This design was run with a modified .lib file in place of the original IHP SG13G2 PDK's. Gate delays, capacitances and power were changed (see the excerpt below), so these are not the results of the original IHP SG13G2. The PDK's .lef, .gds and wire RC files are unchanged.

### src/rtl/alu_share_arb.sv
// Round-robin arbiter/sequencer for two requesters sharing one 32-bit ALU; holds operands for a per-op latency.
// Build option: define ALU_SHARE_ARB_FIXED_PRIO_EN for fixed priority (requester 0 wins ties, ptr held at 0).
`timescale 1ns/1ps
module alu_share_arb #(
  parameter int MUL_LAT = 2,
  parameter int OP_LAT  = 1
) (
  input  logic        clk_i,
  input  logic        rst_i,
  input  logic        req0_valid_i,
  output logic        req0_ready_o,
  input  logic [31:0] req0_data1_i,
  input  logic [31:0] req0_data2_i,
  input  logic [2:0]  req0_ctrl_i,
  input  logic        req1_valid_i,
  output logic        req1_ready_o,
  input  logic [31:0] req1_data1_i,
  input  logic [31:0] req1_data2_i,
  input  logic [2:0]  req1_ctrl_i,
  output logic [31:0] alu_data1_o,
  output logic [31:0] alu_data2_o,
  output logic [2:0]  alu_ctrl_o,
  input  logic [31:0] alu_data_i,
  input  logic        alu_zero_i,
  output logic        resp_valid_o,
  input  logic        resp_ready_i,
  output logic [31:0] resp_data_o,
  output logic        resp_zero_o,
  output logic        resp_id_o
);

  localparam logic [2:0] CTRL_MUL = 3'b010;
  localparam logic [3:0] MUL_CNT  = 4'(MUL_LAT - 1);
  localparam logic [3:0] OP_CNT   = 4'(OP_LAT - 1);

  typedef enum logic [1:0] {
    IDLE = 2'd0,
    EXEC = 2'd1,
    RESP = 2'd2
  } state_t;

  state_t      state_q;
  logic        ptr_q;
  logic [3:0]  cnt_q;
  logic [31:0] op_data1_q;
  logic [31:0] op_data2_q;
  logic [2:0]  op_ctrl_q;
  logic        op_id_q;
  logic        resp_valid_q;
  logic [31:0] resp_data_q;
  logic        resp_zero_q;
  logic        resp_id_q;

  logic        win_d;
  logic        grant_d;
  logic [31:0] sel_data1_d;
  logic [31:0] sel_data2_d;
  logic [2:0]  sel_ctrl_d;
  logic [3:0]  sel_cnt_d;
  logic        ptr_d;

  // Grant depends only on state, ptr and this cycle's valids; rst_i masks it so no accept is advertised during reset.
  always_comb begin
    win_d = ptr_q;
    if (ptr_q ? !req1_valid_i : !req0_valid_i) begin
      win_d = ~ptr_q;
    end
    grant_d = (state_q == IDLE) && !rst_i && (win_d ? req1_valid_i : req0_valid_i);
  end

  assign req0_ready_o = grant_d && !win_d;
  assign req1_ready_o = grant_d &&  win_d;

  always_comb begin
    sel_data1_d = win_d ? req1_data1_i : req0_data1_i;
    sel_data2_d = win_d ? req1_data2_i : req0_data2_i;
    sel_ctrl_d  = win_d ? req1_ctrl_i  : req0_ctrl_i;
    sel_cnt_d   = (sel_ctrl_d == CTRL_MUL) ? MUL_CNT : OP_CNT;
`ifdef ALU_SHARE_ARB_FIXED_PRIO_EN
    ptr_d = 1'b0;
`else
    ptr_d = ~win_d;
`endif
  end

  // Operand registers double as the ALU drive: loaded on accept, cleared when leaving EXEC.
  always_ff @(posedge clk_i) begin
    if (rst_i) begin
      state_q      <= IDLE;
      ptr_q        <= 1'b0;
      cnt_q        <= 4'd0;
      op_data1_q   <= 32'd0;
      op_data2_q   <= 32'd0;
      op_ctrl_q    <= 3'd0;
      op_id_q      <= 1'b0;
      resp_valid_q <= 1'b0;
      resp_data_q  <= 32'd0;
      resp_zero_q  <= 1'b0;
      resp_id_q    <= 1'b0;
    end else begin
      case (state_q)
        IDLE: begin
          if (grant_d) begin
            op_data1_q <= sel_data1_d;
            op_data2_q <= sel_data2_d;
            op_ctrl_q  <= sel_ctrl_d;
            op_id_q    <= win_d;
            cnt_q      <= sel_cnt_d;
            ptr_q      <= ptr_d;
            state_q    <= EXEC;
          end
        end
        EXEC: begin
          if (cnt_q != 4'd0) begin
            cnt_q <= cnt_q - 4'd1;
          end else begin
            resp_data_q  <= alu_data_i;
            resp_zero_q  <= alu_zero_i;
            resp_id_q    <= op_id_q;
            resp_valid_q <= 1'b1;
            op_data1_q   <= 32'd0;
            op_data2_q   <= 32'd0;
            op_ctrl_q    <= 3'd0;
            state_q      <= RESP;
          end
        end
        RESP: begin
          // Handshake returns to IDLE; the next accept can only happen a cycle later.
          if (resp_ready_i) begin
            resp_valid_q <= 1'b0;
            state_q      <= IDLE;
          end
        end
        default: state_q <= IDLE;
      endcase
    end
  end

  assign alu_data1_o  = op_data1_q;
  assign alu_data2_o  = op_data2_q;
  assign alu_ctrl_o   = op_ctrl_q;
  assign resp_valid_o = resp_valid_q;
  assign resp_data_o  = resp_data_q;
  assign resp_zero_o  = resp_zero_q;
  assign resp_id_o    = resp_id_q;

endmodule

### config.mk
export PLATFORM = ihp-sg13g2
export DESIGN_NAME = alu_share_arb
export DESIGN_NICKNAME = d
export VERILOG_FILES = /design/src/rtl/alu_share_arb.sv
export SDC_FILE = /design/constraint.sdc
export NUM_CORES = 1
export LEC_CHECK = 0
export ABC_AREA = 1
export BUFFER_PORTS_ARGS = -buffer_cell sg13g2_buf_2
export CAP_MARGIN = 20
export CORE_MARGIN = 17
export CORE_UTILIZATION = 40
export CTS_BUF_LIST = sg13g2_buf_8
export DETAILED_ROUTE_END_ITERATION = 16
export LIB_FILES = /design/modified/sg13g2_stdcell_typ_1p20V_25C.lib
export PLACE_DENSITY = 0.71
export SLEW_MARGIN = 20
export SYNTH_ARGS = -nofsm -noshare
export SYNTH_HDL_FRONTEND = slang
export SYNTH_SLANG_ARGS = --single-unit
### constraint.sdc
create_clock -name clk_i -period 1 [get_ports clk_i]
set_input_delay 0.05 -clock clk_i [delete_from_list [all_inputs] [get_ports clk_i]]
set_output_delay 0.05 -clock clk_i [all_outputs]
set_load 0.01 [all_outputs]
### ihp-sg13g2_excerpts/config.mk
# From ihp-sg13g2/config.mk (excerpt)
# The design's config.mk overrides what is set with ?=.
export DONT_USE_CELLS += \
sg13g2_lgcp_1 \
sg13g2_sighold \
sg13g2_slgcp_1 \
sg13g2_dfrbp_2
export IO_PLACER_V ?= Metal2
export IO_PLACER_H ?= Metal3
export CORE_MARGIN ?= 17.5
export PLACE_DENSITY ?= 0.65
export MIN_ROUTING_LAYER    ?= Metal2
export MAX_ROUTING_LAYER    ?= Metal5
### ihp-sg13g2_excerpts/tech.lef
# From ihp-sg13g2/lef/sg13g2_tech.lef (excerpt)
LAYER Metal2
  TYPE ROUTING ;
  DIRECTION VERTICAL ;
  PITCH 0.48 ;
  WIDTH 0.20 ;
END Metal2
LAYER Metal3
  TYPE ROUTING ;
  DIRECTION HORIZONTAL ;
  PITCH 0.42 ;
  WIDTH 0.20 ;
END Metal3
LAYER Metal4
  TYPE ROUTING ;
  DIRECTION VERTICAL ;
  PITCH 0.48 ;
  WIDTH 0.20 ;
END Metal4
LAYER Metal5
  TYPE ROUTING ;
  DIRECTION HORIZONTAL ;
  PITCH 0.42 ;
  WIDTH 0.20 ;
END Metal5
# From ihp-sg13g2/lef/sg13g2_stdcell.lef (excerpt)
SITE CoreSite
  CLASS CORE ;
  SIZE 0.48 BY 3.78 ;
END CoreSite
### ihp-sg13g2_excerpts/setRC.tcl
# From ihp-sg13g2/setRC.tcl (excerpt)
# kohm/um and pF/um, for estimates until the routed wires are extracted.
set_layer_rc -layer Metal2 -resistance 2.53519E-03 -capacitance 1.69121E-04
set_layer_rc -layer Metal3 -resistance 1.54329E-03 -capacitance 1.82832E-04
set_layer_rc -layer Metal4 -resistance 6.31424E-04 -capacitance 1.66454E-04
set_layer_rc -layer Metal5 -resistance 6.84051E-04 -capacitance 8.57431E-05
set_wire_rc -signal -resistance 2.07259E-03 -capacitance 1.73072E-04
set_wire_rc -clock -resistance 2.48603E-03 -capacitance 1.44812E-04
### ihp-sg13g2_excerpts/modified/cells.lib
/* modified .lib (not the original values) */
/* Excerpt of the modified library that the flow read. It holds, for a selection of cell families,
   the type with the most total area after synthesis of the first run. It also covers part of the
   worst setup path after synthesis of the first run. Delay tables are given for some arcs of that
   path, cut to the rows and columns near its slews and loads. Further tables are examples, with
   their first few index points only. Everything else is left out. */
/* /design/modified/sg13g2_stdcell_typ_1p20V_25C.lib (modified) */
library (sg13g2_stdcell_typ_1p20V_25C) {
  delay_model : table_lookup;
  capacitive_load_unit (1,pf);
  leakage_power_unit : "1pW";
  time_unit : "1ns";
  voltage_unit : "1V";
  input_threshold_pct_fall : 50;
  input_threshold_pct_rise : 50;
  nom_voltage : 1.2;
  output_threshold_pct_fall : 50;
  output_threshold_pct_rise : 50;
  slew_lower_threshold_pct_fall : 20;
  slew_lower_threshold_pct_rise : 20;
  slew_upper_threshold_pct_fall : 80;
  slew_upper_threshold_pct_rise : 80;
  power_lut_template (POWER_7x7ds1) {
    variable_1 : input_transition_time;
    variable_2 : total_output_net_capacitance;
  }
  lu_table_template (TIMING_DELAY_7x7ds1) {
    variable_1 : input_net_transition;
    variable_2 : total_output_net_capacitance;
  }
  power_lut_template (passive_POWER_7x1ds1) {
    variable_1 : input_transition_time;
  }
  cell (sg13g2_a21oi_1) {
    area : 9.072;
    cell_leakage_power : 295.351;
    pin (Y) {
      direction : "output";
      function : "!((A1*A2)+B1)";
      max_capacitance : 0.3;
      timing () {
        related_pin : "A1";
        timing_sense : negative_unate;
        timing_type : combinational;
        cell_rise (TIMING_DELAY_7x7ds1) {
          index_1 ("0.0186, 0.0966, 0.174");
          index_2 ("0.001, 0.0234");
          values ( \
            "0.0581686, 0.221592", \
            "0.0900833, 0.261841", \
            "0.107553, 0.29568" \
          );
        }
      }
    }
    pin (A1) {
      direction : "input";
      capacitance : 0.00277281;
      rise_capacitance : 0.00274705;
      fall_capacitance : 0.00279857;
    }
    pin (A2) {
      direction : "input";
      capacitance : 0.00280553;
      rise_capacitance : 0.00284815;
      fall_capacitance : 0.00276291;
    }
    pin (B1) {
      direction : "input";
      capacitance : 0.00264803;
      rise_capacitance : 0.0027129;
      fall_capacitance : 0.00258317;
    }
  }
  cell (sg13g2_and2_1) {
    area : 9.072;
    cell_leakage_power : 327.512;
    pin (X) {
      direction : "output";
      function : "(A*B)";
      max_capacitance : 0.3;
      timing () {
        related_pin : "A";
        timing_sense : positive_unate;
        timing_type : combinational;
        cell_rise (TIMING_DELAY_7x7ds1) {
          index_1 ("0.0186, 0.0966");
          index_2 ("0.001, 0.0234");
          values ( \
            "0.053038, 0.108066", \
            "0.0787898, 0.134596" \
          );
        }
      }
    }
    pin (A) {
      direction : "input";
      capacitance : 0.00239001;
      rise_capacitance : 0.00239171;
      fall_capacitance : 0.0023883;
    }
    pin (B) {
      direction : "input";
      capacitance : 0.00238395;
      rise_capacitance : 0.00243413;
      fall_capacitance : 0.00233378;
    }
  }
  cell (sg13g2_buf_1) {
    area : 7.2576;
    cell_leakage_power : 300.062;
    pin (X) {
      direction : "output";
      function : "A";
      max_capacitance : 0.3;
      internal_power () {
        related_pin : "A";
        rise_power (POWER_7x7ds1) {
          index_1 ("0.0186, 0.0966, 0.174");
          index_2 ("0.001, 0.0234, 0.039");
          values ( \
            "0.00342865, 0.00367465, 0.00366833", \
            "0.00326583, 0.00346747, 0.00351355", \
            "0.00328862, 0.00343654, 0.00344171" \
          );
        }
      }
    }
    pin (A) {
      direction : "input";
      capacitance : 0.00221812;
      rise_capacitance : 0.00224688;
      fall_capacitance : 0.00218937;
    }
  }
  cell (sg13g2_buf_4) {
    area : 14.5152;
    pin (X) {
      direction : "output";
      function : "A";
      max_capacitance : 1.2;
      timing () {
        related_pin : "A";
        timing_sense : positive_unate;
        timing_type : combinational;
        cell_fall (TIMING_DELAY_7x7ds1) {
          index_1 ("0.0186, 0.0966");
          index_2 ("0.001, 0.0936");
          values ( \
            "0.0655668, 0.132978", \
            "0.104837, 0.173308" \
          );
        }
      }
    }
    pin (A) {
      direction : "input";
      capacitance : 0.00362811;
      rise_capacitance : 0.00378202;
      fall_capacitance : 0.00347421;
    }
  }
  cell (sg13g2_dfrbpq_1) {
    area : 48.9888;
    cell_leakage_power : 888.298;
    pin (Q) {
      direction : "output";
      function : "IQ";
      max_capacitance : 0.3;
      timing () {
        related_pin : "CLK";
        timing_sense : non_unate;
        timing_type : rising_edge;
        cell_fall (TIMING_DELAY_7x7ds1) {
          index_1 ("0.0186, 0.0966");
          index_2 ("0.001, 0.0234, 0.039");
          values ( \
            "0.152742, 0.207027, 0.241294", \
            "0.189975, 0.244384, 0.278787" \
          );
        }
      }
    }
    pin (CLK) {
      direction : "input";
      capacitance : 0.0025758;
      rise_capacitance : 0.0027615;
      fall_capacitance : 0.00235916;
      internal_power () {
        rise_power (passive_POWER_7x1ds1) {
          index_1 ("0.0186, 0.0966, 0.174");
          values ( \
            "0.0082851, 0.00799537, 0.00801517" \
          );
        }
      }
    }
    pin (D) {
      direction : "input";
      capacitance : 0.00132025;
      rise_capacitance : 0.00131086;
      fall_capacitance : 0.00132964;
    }
    pin (RESET_B) {
      direction : "input";
      capacitance : 0.00473059;
      rise_capacitance : 0.00473983;
      fall_capacitance : 0.00472289;
    }
    ff (IQ,IQN) {
      clear : "RESET_B'";
      clocked_on : "CLK";
      next_state : "D";
    }
  }
  cell (sg13g2_inv_1) {
    area : 5.4432;
    cell_leakage_power : 90.0946;
    pin (Y) {
      direction : "output";
      function : "!(A)";
      max_capacitance : 0.3;
      timing () {
        related_pin : "A";
        timing_sense : negative_unate;
        timing_type : combinational;
        cell_rise (TIMING_DELAY_7x7ds1) {
          index_1 ("0.0186, 0.0966, 0.174");
          index_2 ("0.001, 0.0234, 0.039");
          values ( \
            "0.0195365, 0.0806521, 0.12173", \
            "0.0378417, 0.12101, 0.163725", \
            "0.0469863, 0.152978, 0.200675" \
          );
        }
      }
    }
    pin (A) {
      direction : "input";
      capacitance : 0.00237998;
      rise_capacitance : 0.00242294;
      fall_capacitance : 0.00233704;
    }
  }
  cell (sg13g2_nand2_1) {
    area : 7.2576;
    cell_leakage_power : 107.244;
    pin (Y) {
      direction : "output";
      function : "!(A*B)";
      max_capacitance : 0.3;
    }
    pin (A) {
      direction : "input";
      capacitance : 0.00236646;
      rise_capacitance : 0.00240066;
      fall_capacitance : 0.00233226;
    }
    pin (B) {
      direction : "input";
      capacitance : 0.00244206;
      rise_capacitance : 0.00253874;
      fall_capacitance : 0.00234536;
    }
  }
  cell (sg13g2_nand2_2) {
    area : 10.8864;
    pin (Y) {
      direction : "output";
      function : "!(A*B)";
      max_capacitance : 0.6;
      timing () {
        related_pin : "A";
        timing_sense : negative_unate;
        timing_type : combinational;
        cell_rise (TIMING_DELAY_7x7ds1) {
          index_1 ("0.0186, 0.0966");
          index_2 ("0.001, 0.0468");
          values ( \
            "0.0190137, 0.0806246", \
            "0.0362439, 0.120297" \
          );
        }
      }
    }
    pin (A) {
      direction : "input";
      capacitance : 0.00458513;
      rise_capacitance : 0.00466106;
      fall_capacitance : 0.0045092;
    }
    pin (B) {
      direction : "input";
      capacitance : 0.00468477;
      rise_capacitance : 0.00488089;
      fall_capacitance : 0.00448864;
    }
  }
  cell (sg13g2_nor2_1) {
    area : 7.2576;
    cell_leakage_power : 160.872;
    pin (Y) {
      direction : "output";
      function : "!(A+B)";
      max_capacitance : 0.3;
      timing () {
        related_pin : "A";
        timing_sense : negative_unate;
        timing_type : combinational;
        cell_rise (TIMING_DELAY_7x7ds1) {
          index_1 ("0.0186, 0.0966");
          index_2 ("0.001, 0.0234, 0.039");
          values ( \
            "0.0352362, 0.14525, 0.220665", \
            "0.0551129, 0.171394, 0.247062" \
          );
        }
      }
      internal_power () {
        related_pin : "B";
        rise_power (POWER_7x7ds1) {
          index_1 ("0.0186, 0.0966, 0.174");
          index_2 ("0.001, 0.0234, 0.039");
          values ( \
            "0.00126675, 0.00150368, 0.0015051", \
            "0.00121944, 0.00136004, 0.00138018", \
            "0.00130683, 0.0013475, 0.00135829" \
          );
        }
      }
    }
    pin (A) {
      direction : "input";
      capacitance : 0.00255417;
      rise_capacitance : 0.00253023;
      fall_capacitance : 0.00257811;
    }
    pin (B) {
      direction : "input";
      capacitance : 0.00245201;
      rise_capacitance : 0.00251393;
      fall_capacitance : 0.00239009;
    }
  }
  cell (sg13g2_o21ai_1) {
    area : 9.072;
    cell_leakage_power : 322.932;
    pin (Y) {
      direction : "output";
      function : "!((A1+A2)*B1)";
      max_capacitance : 0.3;
      timing () {
        related_pin : "A1";
        timing_sense : negative_unate;
        timing_type : combinational;
        cell_rise (TIMING_DELAY_7x7ds1) {
          index_1 ("0.0186, 0.0966");
          index_2 ("0.001, 0.0234");
          values ( \
            "0.0601573, 0.201264", \
            "0.0858135, 0.230429" \
          );
        }
      }
    }
    pin (A1) {
      direction : "input";
      capacitance : 0.00350641;
      rise_capacitance : 0.00360275;
      fall_capacitance : 0.00341008;
    }
    pin (A2) {
      direction : "input";
      capacitance : 0.00347422;
      rise_capacitance : 0.00366864;
      fall_capacitance : 0.00327981;
    }
    pin (B1) {
      direction : "input";
      capacitance : 0.00333802;
      rise_capacitance : 0.0034316;
      fall_capacitance : 0.00324443;
    }
  }
  cell (sg13g2_tiehi) {
    area : 7.2576;
    cell_leakage_power : 74.9053;
    pin (L_HI) {
      direction : "output";
      function : "1";
    }
  }
}
(results with the modified .lib)
# Yosys cells after proc, flatten, opt, wreduce, memory -nomap -nowiden
# Index checks and enable logic that the tools add are counted.
[word_totals]
mem_bits_ro = 0
regBits = 110
inputBits = 172
ramBits = 0
n_memories = 0
latch_bits = 0
[classes]
n_eq_ne = 7
order_cmp = 0
add_sub_neg = 1
div = 0
muxes = 25
mul = 0
reduce_logical = 18
shifts = 0
bitwise_logic = 3
[op_table]
columns = ["operator", "n"]
rows = [
  ["2-to-1 mux 32 bit", 5],
  ["one-hot mux 32 bit (2 select lines)", 2],
  ["AND reduction 3 bit", 4],
  ["2-to-1 mux 3 bit", 3],
  ["2-to-1 mux 4 bit", 2],
  ["!= test 2 bit (second input constant)", 4],
  ["one-hot mux 4 bit (2 select lines)", 1],
  ["2-to-1 mux 1 bit", 6],
  ["2-to-1 mux 2 bit", 3],
  ["one-hot mux 2 bit (3 select lines)", 1],
  ["one-hot mux 3 bit (2 select lines)", 1],
  ["logical AND 1 bit", 4],
  ["logical NOT 1 bit", 4],
  ["AND reduction 2 bit", 2],
  ["nonzero test 2 bit", 2],
  ["nonzero test 4 bit", 1],
  ["subtractor 4 x 1 -> 4 bit (second input constant)", 1],
  ["equality test 3 x 2 -> 1 bit (second input constant)", 1],
  ["NOT 1 bit", 3],
  ["equality test 2 x 1 -> 1 bit (second input constant)", 1],
  ["equality test 2 bit (second input constant)", 1],
  ["logical NOT 2 bit", 1],
  ["one-hot mux 1 bit (2 select lines)", 1],
]

# Longest topological paths before layout
# Gate-level depths: netlist of the first run.
[depth]
depth_word = 8
depth_mapped = 12
mapped_depth_nobuf = 9

# Worst setup path before layout of the first run
# OpenSTA, ideal clock, no wires.
[synth_path]
path_kind = "reg2reg"
from = "register cnt_q[0]"
to = "register op_data2_q[10] (netlist: alu_data2_o[10])"
path_stages_with_launch = 12
required_time_ps = 877
n_path_buf = 4
path_slack_ps = 35
arrival_time_ps = 842
path_cell_list = "dfrbpq_1 -> nor2_1 -> nand2_2 -> nor2_2 -> nand2_1 -> buf_4 -> nand2_2 -> buf_8 -> buf_16 -> buf_8 -> nor2_1 -> nor3_2"
[synth_via]
elab_chain_cells = 3
[synth_rtl]
columns = ["element", "line_no", "text"]
rows = [
  ["from (decl)", "44", "logic [3:0] cnt_q;"],
  ["from (signal assigned)", "108", "cnt_q <= sel_cnt_d;"],
  ["from (signal assigned)", "115", "cnt_q <= cnt_q - 4'd1;"],
  ["nonzero test 4 bit", "114", "if (cnt_q != 4'd0) begin"],
  ["!= test 2 bit (no source line)", "n/a", ""],
  ["AND reduction 3 bit (no source line)", "n/a", ""],
  ["to (signal assigned)", "105", "op_data2_q <= sel_data2_d;"],
  ["to (decl)", "46", "logic [31:0] op_data2_q;"],
]
# No other way between the ends.
# A chain may end at the register's enable or synchronous reset.

# Worst setup path after layout of the first run
[layout_path]
from = "register ptr_q"
to = "register op_data2_q[30] (netlist: alu_data2_o[30])"
[layout_via]
elab_chain_cells = 6
elab_cells_between_ends = 10
cone_classes = "1 x eq/ne; 6 x mux; 1 x bitwise; 2 x reduce/logical"
[layout_rtl]
columns = ["element", "line_no", "text"]
rows = [
  ["from (decl)", "43", "logic ptr_q;"],
  ["from (signal assigned)", "109", "ptr_q <= ptr_d;"],
  ["2-to-1 mux 1 bit or NOT 1 bit (tied branches)", "65, 66", ""],
  ["2-to-1 mux 1 bit (*)", "65", "if (ptr_q ? !req1_valid_i : !req0_valid_i) begin"],
  ["2-to-1 mux 1 bit", "68", "grant_d = (state_q == IDLE) && !rst_i && (win_d ? req1_valid_i : req0_valid_i);"],
  ["logical AND 1 bit", "68", ""],
  ["!= test 2 bit (no source line)", "n/a", ""],
  ["AND reduction 3 bit (no source line)", "n/a", ""],
]
# Every way passes the cells marked *; elsewhere a longest branch is shown, timed or not. The select of a mux whose other input is x is not followed.

# Cells and area after synthesis of the first run, for the excerpt's cell types
[synth_cells_by_type]
columns = ["cell", "n", "area_um2"]
rows = [
  ["dfrbpq_1", 110, 5388.8],
  ["nor2_1", 356, 2583.7],
  ["buf_1", 24, 174.2],
  ["buf_4", 11, 159.7],
  ["nand2_1", 12, 87.1],
  ["inv_1", 11, 59.9],
  ["o21ai_1", 4, 36.3],
  ["a21oi_1", 3, 27.2],
  ["nand2_2", 2, 21.8],
  ["and2_1", 1, 9.1],
  ["tiehi", 1, 7.3],
  ["types not in the excerpt (11)", 209, 2133.7],
  ["total", 744, 10688.6],
]

# Worst setup path after synthesis of the first run, arc by arc
# OpenSTA, ideal clock, no wires.
[synth_launch]
path_kind = "reg2reg"
launch_clock_arrival_ns = 0.0000
[synth_arcs]
columns = ["cell", "arc", "edge_in_out", "input_slew_ns", "output_load_pF", "arc_delay_ns"]
rows = [
  ["dfrbpq_1", "CLK -> Q", "rise -> fall", 0.0000, 0.0119, 0.1702],
  ["nor2_1", "A -> Y", "fall -> rise", 0.0453, 0.0108, 0.0910],
  ["nand2_2", "A -> Y", "rise -> fall", 0.0910, 0.0070, 0.0584],
  ["nor2_2", "B -> Y", "fall -> rise", 0.0428, 0.0049, 0.0421],
  ["nand2_1", "A -> Y", "rise -> fall", 0.0360, 0.0035, 0.0428],
  ["buf_4", "A -> X", "fall -> fall", 0.0331, 0.0254, 0.0907],
  ["nand2_2", "A -> Y", "fall -> rise", 0.0363, 0.0085, 0.0339],
  ["buf_8", "A -> X", "rise -> rise", 0.0325, 0.0369, 0.0805],
  ["buf_16", "A -> X", "rise -> rise", 0.0339, 0.0372, 0.0741],
  ["buf_8", "A -> X", "rise -> rise", 0.0251, 0.0251, 0.0719],
  ["nor2_1", "B -> Y", "rise -> fall", 0.0276, 0.0048, 0.0284],
  ["nor3_2", "B -> Y", "fall -> rise", 0.0285, 0.0013, 0.0581],
]
[synth_capture]
arrival_time_ns = 0.8421
required_time_ns = 0.8769
path_slack_ns = 0.0347

(results with the modified .lib)
==> out/results.tsv, run 1 <==
metric	value	unit
vias in the first global route	6393	
initial antenna violation count	0	
post-synth top area cell	dfrbpq_1	
Fillers	1437	
Metal3 wire len	12.06	mm
DP HPWL	22.70	mm
count leader, synth	nor2_1	
leakage power	1132	nW
# IOs	276	
Yosys Warn Count	1	
DRT Metal2 WL	15.47	mm
total track usage	9.302	%
Worst VDD drop	0.009853	V
Mean Syn Cell Area	14.37	um2
DRT Wirelength	28.32	mm
Final Hold Slack	23.87	ps
RSZ-0062 raised after global routing	true	
via count	6150	
top cells by area, synth	dfrbpq_1 (50%), nor2_1 (24%), nor3_1 (13%)	
wire length on Metal4	784	um
failing checks	fanout limit	
Startpoint Class	flip-flop	
fin crit share	99.48	%
Tapcell Cnt	0	
CTS Sinks	110	
worst setup margin	5.233	ps
min Tclk post-route	994.8	ps
Worst Skew	6.399	ps
Root Buffer	buf_8	
final setup violation count	0	
Critical Path AT	1110	ps
Final Hold Vio Count	0	
Rows	42	
CTS max path bufs	2	
Nets	1403	
total design power	11.27	mW
n_diodes	0	
Clock transition at path regs	40	ps
Die Width	197.5	um
Setup WS pre-CTS	-43.17	ps
CTS tree	done	
grt total ovfl	0	
largest net degree at the start of global routing	17	
share of cells above drive strength 1	35.91	%
initial drt markers	301	
first-pass GRT wire length	41.89	mm
Syn Std Cell Area	10690	um2
# Max-Cap Violations	0	
critical path required time	1120	ps
Relative slew margins	92.43	%
first drt pass iteration count	4	
worst setup path category	reg -> reg	
Core Footprint	25830	um2
Highest Clock Rate	1005	MHz
worst skew pair latency	250	ps
Finished Core Util	62.64	%
CP max FO	8	
CP endpoint kind	flip-flop	
worst-margin pin slew	189.8	ps
PwrDens	696.2	nW/um2
Post-DRT Antenna Nets	0	
detailed-route vias per instance	4.996	
H-tree levels	4	
TritonCTS buffer count	17	
Max Slew Vio Count	0	
Netlist cell types	22	
routed length per instance	23.00	um
Seq cells post-synth	110	
Placer Congestion	0.5595	
Area Growth Syn to Fin	51.40	%
DRC errors left	0	
Synth top cells by count	nor2_1 (356), nor3_1 (150), dfrbpq_1 (110)	
outcome	finished with violations	
Starting Density	41.38	%
pins over their fanout limit	1	
top_reg_cell synth	dfrbpq_1	
top-area cell type share of the netlist area	50.42	%
Port Buffers	275	
Syn Inst Count	744	
register area share after synthesis	50.42	%
die height	197.5	um
HP Class	in -> reg	
Die ar.	38990	um2
[where the power goes]
part / switching, mW / internal (mW)
sequential: 0.303 / 5.46
combinational: 2.30 / 1.44
clock: 1.00 / 0.749
total: 3.61 / 7.66
[placed cells by master (no fill, tap or decap), types with 2 or more instances in the layout]
| cell | count |
|---|---|
| buf_2 | 292 |
| buf_8 | 55 |
| nor2_2 | 15 |
| o21ai_1 | 4 |
| nor3_2 | 57 |
| nor2_1 | 345 |
| buf_1 | 41 |
| inv_2 | 3 |
| nor3_1 | 112 |
| nand2b_1 | 2 |
| dfrbpq_1 | 107 |
| buf_4 | 10 |
| dfrbpq_2 | 3 |
| nand2_2 | 5 |
| nor2b_1 | 8 |
| dlygate4sd3_1 | 33 |
| inv_1 | 12 |
| nand2_1 | 9 |
| tiehi | 110 |
| a21oi_1 | 3 |
[metrics by stage]
step | cell area, um2 | std cells | TNS (ps)
global route | 16180 | 1231 | -372.7
detailed placement | 14460 | 1170 | -372.3
finish | 16180 | 1231 | 0
global placement | 14460 | 1170 | -252.3
floorplan | 11480 | 853 | 0
CTS | 15540 | 1223 | -38.26
[cell families (layout without fill, tap and decap cells)]
logic type | Yosys count | count (layout) | synth area share, %
AO/OA/AOI/OAI | 7 | 7 | 0.5941
flip-flops | 110 | 110 | 50.42
AND/OR/NAND/NOR | 556 | 556 | 42.37
other | 1 | 110 | 0.06790
buffers and inverters | 70 | 448 | 6.552
[registers in the layout, indices dropped and copies added (netlist names)]
name,flops
alu_ctrl_o,3
alu_data1_o,32
alu_data2_o,32
cnt_q,4
op_id_q,1
ptr_q,1
resp_data_o,32
resp_id_o,1
resp_valid_o,1
resp_zero_o,1
state_q,2
[metal layers]
layer / global-route usage [%] / share of wire, %
Metal5: 0 / 0
Metal4: 0.3742 / 2.8
Metal3: 14.77 / 43
Metal2: 22.99 / 55
[cell type report]
class | instances | area (um2) | share of cell area (%)
clock buffers | 17 | 401.0 | 2.478
clock inverters | 2 | 10.89 | 0.06727
inverters | 14 | 87.09 | 0.5382
multi-input cells | 563 | 4919 | 30.40
flip-flops and latches | 110 | 5394 | 33.33
tie cells | 110 | 798.3 | 4.933
repair buffers | 415 | 4572 | 28.25
[critical path, cell delays in order, from the launching register on]
cell      delay, ps
dfrbpq_2        200
inv_4            30
nor2_2           30
nor2_2          130
buf_8           150
buf_16           80
nor2_2           20
nor3_2          100
nor2_2           50
nor3_2           70
[repair_timing]
action,in CTS,in global routing
resized for setup,28,88
endpoints found under the hold margin,33,0
setup endpoints to repair,64,97
hold buffers,33,0
pin swaps,2,14
setup buffers,1,9
[path summary, 6_finish.rpt]
path,startpoint,endpoint,slack (ps),depth (start not counted)
max,ptr_q$_SDFFE_PP0P_,alu_data2_o[30]$_SDFFE_PP0P_,5,9
min,resp_ready_i,state_q[1]$_SDFFE_PP0P_,20,3
max reg2reg,ptr_q$_SDFFE_PP0P_,alu_data2_o[30]$_SDFFE_PP0P_,5,9
min reg2reg,resp_data_o[2]$_SDFFE_PP0P_,resp_data_o[2]$_SDFFE_PP0P_,280,2
Note: power is estimated with default switching activity, not from simulation.
==> inputs of run 2 (changes only) <==
BUFFER_PORTS_ARGS = not set   (was -buffer_cell sg13g2_buf_2)
CORE_ASPECT_RATIO = 2   (was not set)
DONT_BUFFER_PORTS = 1   (was not set)
PLACE_DENSITY = not set   (was 0.71)
clock period = 1.3 ns   (was 1 ns; I/O delays follow)
(results with the modified .lib)
==> run 2 against run 1 <==
  * First-iteration DRC count decreased by 12%
  * The flow finishes with violations (hold timing, fanout limit)
  * Via count decreased by 8.7%
  * Worst hold slack got worse by 27 ps
  * Combinational power decreased by 50%
  * Sequential power decreased by 18%
  * Clock power decreased by 21%
  * Total power decreased by 29%
  * Count of clock-buffer cells in the layout unchanged
  * Design area decreased by 15%
==> out/results.tsv, run 2 (synthesis results as in run 1) <==
metric	value	unit	change
outcome	finished with violations		unchanged
failing checks	hold timing, fanout limit		was fanout limit
critical path buffer and inverter count	3		unchanged
PwrDens	579.3	nW/um2	was 696.2 nW/um2
Tapcell Cnt	0		unchanged
commonest non-fill, non-tap cells in the layout	nor2_1 (355), nor3_1 (150), dlygate4sd3_1 (111), dfrbpq_1 (110), tiehi (110)		was nor2_1 (345), buf_2 (292), nor3_1 (112), tiehi (110), dfrbpq_1 (107)
worst-margin pin slew	290.7	ps	was 189.8 ps
critical path required time	1400	ps	was 1120 ps
# Max-Cap Violations	0		unchanged
RSZ-0062 raised after global routing	true		unchanged
CP max stage cell	dfrbpq_1		was dfrbpq_2
grt total ovfl	0		unchanged
Setup WS pre-CTS	147.7	ps	was -43.17 ps
Port Buffers	0		was 275
r2r setup slk	60	ps	was 5 ps
final setup violation count	0		unchanged
Die Width	149.6	um	was 197.5 um
total track usage	8.922	%	was 9.302%
CTS Sinks	110		unchanged
r2r endpoint	resp_data_o[8]$_SDFFE_PP0P_		was alu_data2_o[30]$_SDFFE_PP0P_
Worst VDD drop	0.01100	V	was 0.009853 V
initial antenna violation count	0		unchanged
top cell family by delay on the critical path	simple AND/OR/NAND/NOR gates		unchanged
Placer Congestion	0.5694		was 0.5595
worst setup path category	reg -> reg		unchanged
fin crit share	95.50	%	was 99.48%
CTS tree	done		unchanged
crit path capture	resp_data_o[8]$_SDFFE_PP0P_		was alu_data2_o[30]$_SDFFE_PP0P_
CP max FO	8		unchanged
detailed-route vias per instance	5.589		was 4.996
leakage power	1262	nW	was 1132 nW
Critical Path AT	1350	ps	was 1110 ps
worst setup margin	58.55	ps	was 5.233 ps
Final Hold Slack	-3.283	ps	was 23.87 ps
DP HPWL	20.94	mm	was 22.70 mm
first drt pass iteration count	4		unchanged
crit-path cells	nor3_1, nand2_1, nor2_1, buf_1, buf_8, buf_1, nor2_1, nor3_1		was inv_4, nor2_2, nor2_2, buf_8, buf_16, nor2_2, nor3_2, nor2_2, nor3_2
Nets	1177		was 1403
Post-DRT Antenna Nets	0		unchanged
Area Growth Syn to Fin	29.33	%	was 51.40%
worst r2r src	cnt_q[0]$_SDFFE_PP0P_		was ptr_q$_SDFFE_PP0P_
largest net degree at the start of global routing	109		was 17
Sum Neg Setup Slack	0	ps	unchanged
Worst path max stage delay	200	ps	about the same
vias in the first global route	5170		was 6393
Root Buffer	buf_8		unchanged
HP Class	in -> reg		unchanged
Core Footprint	26130	um2	was 25830 um2
DRT Wirelength	28.26	mm	was 28.32 mm
Starting Density	40.91	%	was 41.38%
Clock transition at path regs	40	ps	about the same
Highest Clock Rate	805.5	MHz	was 1005 MHz
Rows	60		was 42
critical path depth	8		was 9
first-pass GRT wire length	39.06	mm	was 41.89 mm
routed length per instance	28.12	um	was 23.00 um
min Tclk post-route	1241	ps	was 994.8 ps
Relative slew margins	88.40	%	was 92.43%
n_diodes	0		unchanged
Max Slew Vio Count	0		unchanged
CP startpoint	cnt_q[0]$_SDFFE_PP0P_		was ptr_q$_SDFFE_PP0P_
Die ar.	39670	um2	was 38990 um2
total design power	8.008	mW	was 11.27 mW
fin area	13820	um2	was 16180 um2
Startpoint Class	flip-flop		unchanged
DRC errors left	0		unchanged
dpl cell area	11550	um2	was 14460 um2
# IOs	276		unchanged
Worst R2R Path Depth	8		was 9
pins over their fanout limit	2		was 1
CTS max path bufs	2		unchanged
Fillers	1457		was 1437
Worst Skew	5.871	ps	was 6.399 ps
via count	5617		was 6150
Hold Crit Start	req1_data2_i[23]		was resp_ready_i
die height	265.2	um	was 197.5 um
initial drt markers	266		was 301
Final Hold Vio Count	1		was 0
TritonCTS buffer count	17		unchanged
worst skew pair latency	250	ps	about the same
H-tree levels	4		unchanged
most common cell after layout, fill and taps aside	nor2_1		unchanged
share of cells above drive strength 1	6.766	%	was 35.91%
CP endpoint kind	flip-flop		unchanged
-- run 2: power breakdown --
group / switching (mW) / internal [mW]
registers: 0.547 / 4.20
logic: 1.26 / 0.618
clock network: 0.801 / 0.577
-- run 2: how the worst min path moves through the flow --
stage | to | slack, ps | cells past startpoint
after detailed placement | alu_data2_o[20]$_SDFFE_PP0P_ | 170 | 1
after floorplan | resp_data_o[0]$_SDFFE_PP0P_ | 170 | 2
after CTS | alu_data2_o[9]$_SDFFE_PP0P_ | -100 | 1
final | alu_data2_o[23]$_SDFFE_PP0P_ | -3 | 4
after global routing | alu_data2_o[29]$_SDFFE_PP0P_ | -7 | 4
after global placement | alu_data2_o[20]$_SDFFE_PP0P_ | 170 | 1
-- run 2: what timing repair did --
action / 4_1_cts / 5_1_grt
endpoints found under the setup margin: 0 / 3
endpoints found under the hold margin: 106 / 101
hold buffers: 37 / 75
resized for setup: 0 / 2
setup buffers: 0 / 0
-- run 2: through the flow --
stage               instances  utilization (%)
finish                   1005            52.91
global route             1005            52.91
CTS                       930            48.09
detailed placement        874            44.20
global placement          874            44.20
floorplan                 853                -
-- run 2: tightest hold or removal path, cell delays in order --
cell    delay [ps]
nor2_1          40
nor3_1          30
nor2_1          40
nor3_1          30
-- run 2: cell type report --
type,count,area [um2],share of cell area [%]
clock buffers,17,401.0,2.901
clock inverters,2,10.89,0.07875
flip-flops and latches,110,5389,38.98
repair buffers,189,2547,18.43
inverters,14,81.65,0.5906
multi-input cells,563,4596,33.25
tie cells,110,798.3,5.775
-- run 2: per-layer routing --
metal,track usage (%),wire length [um]
Metal2,22.46,15100
Metal3,14.03,12630
Metal4,0,532
Metal5,0,2
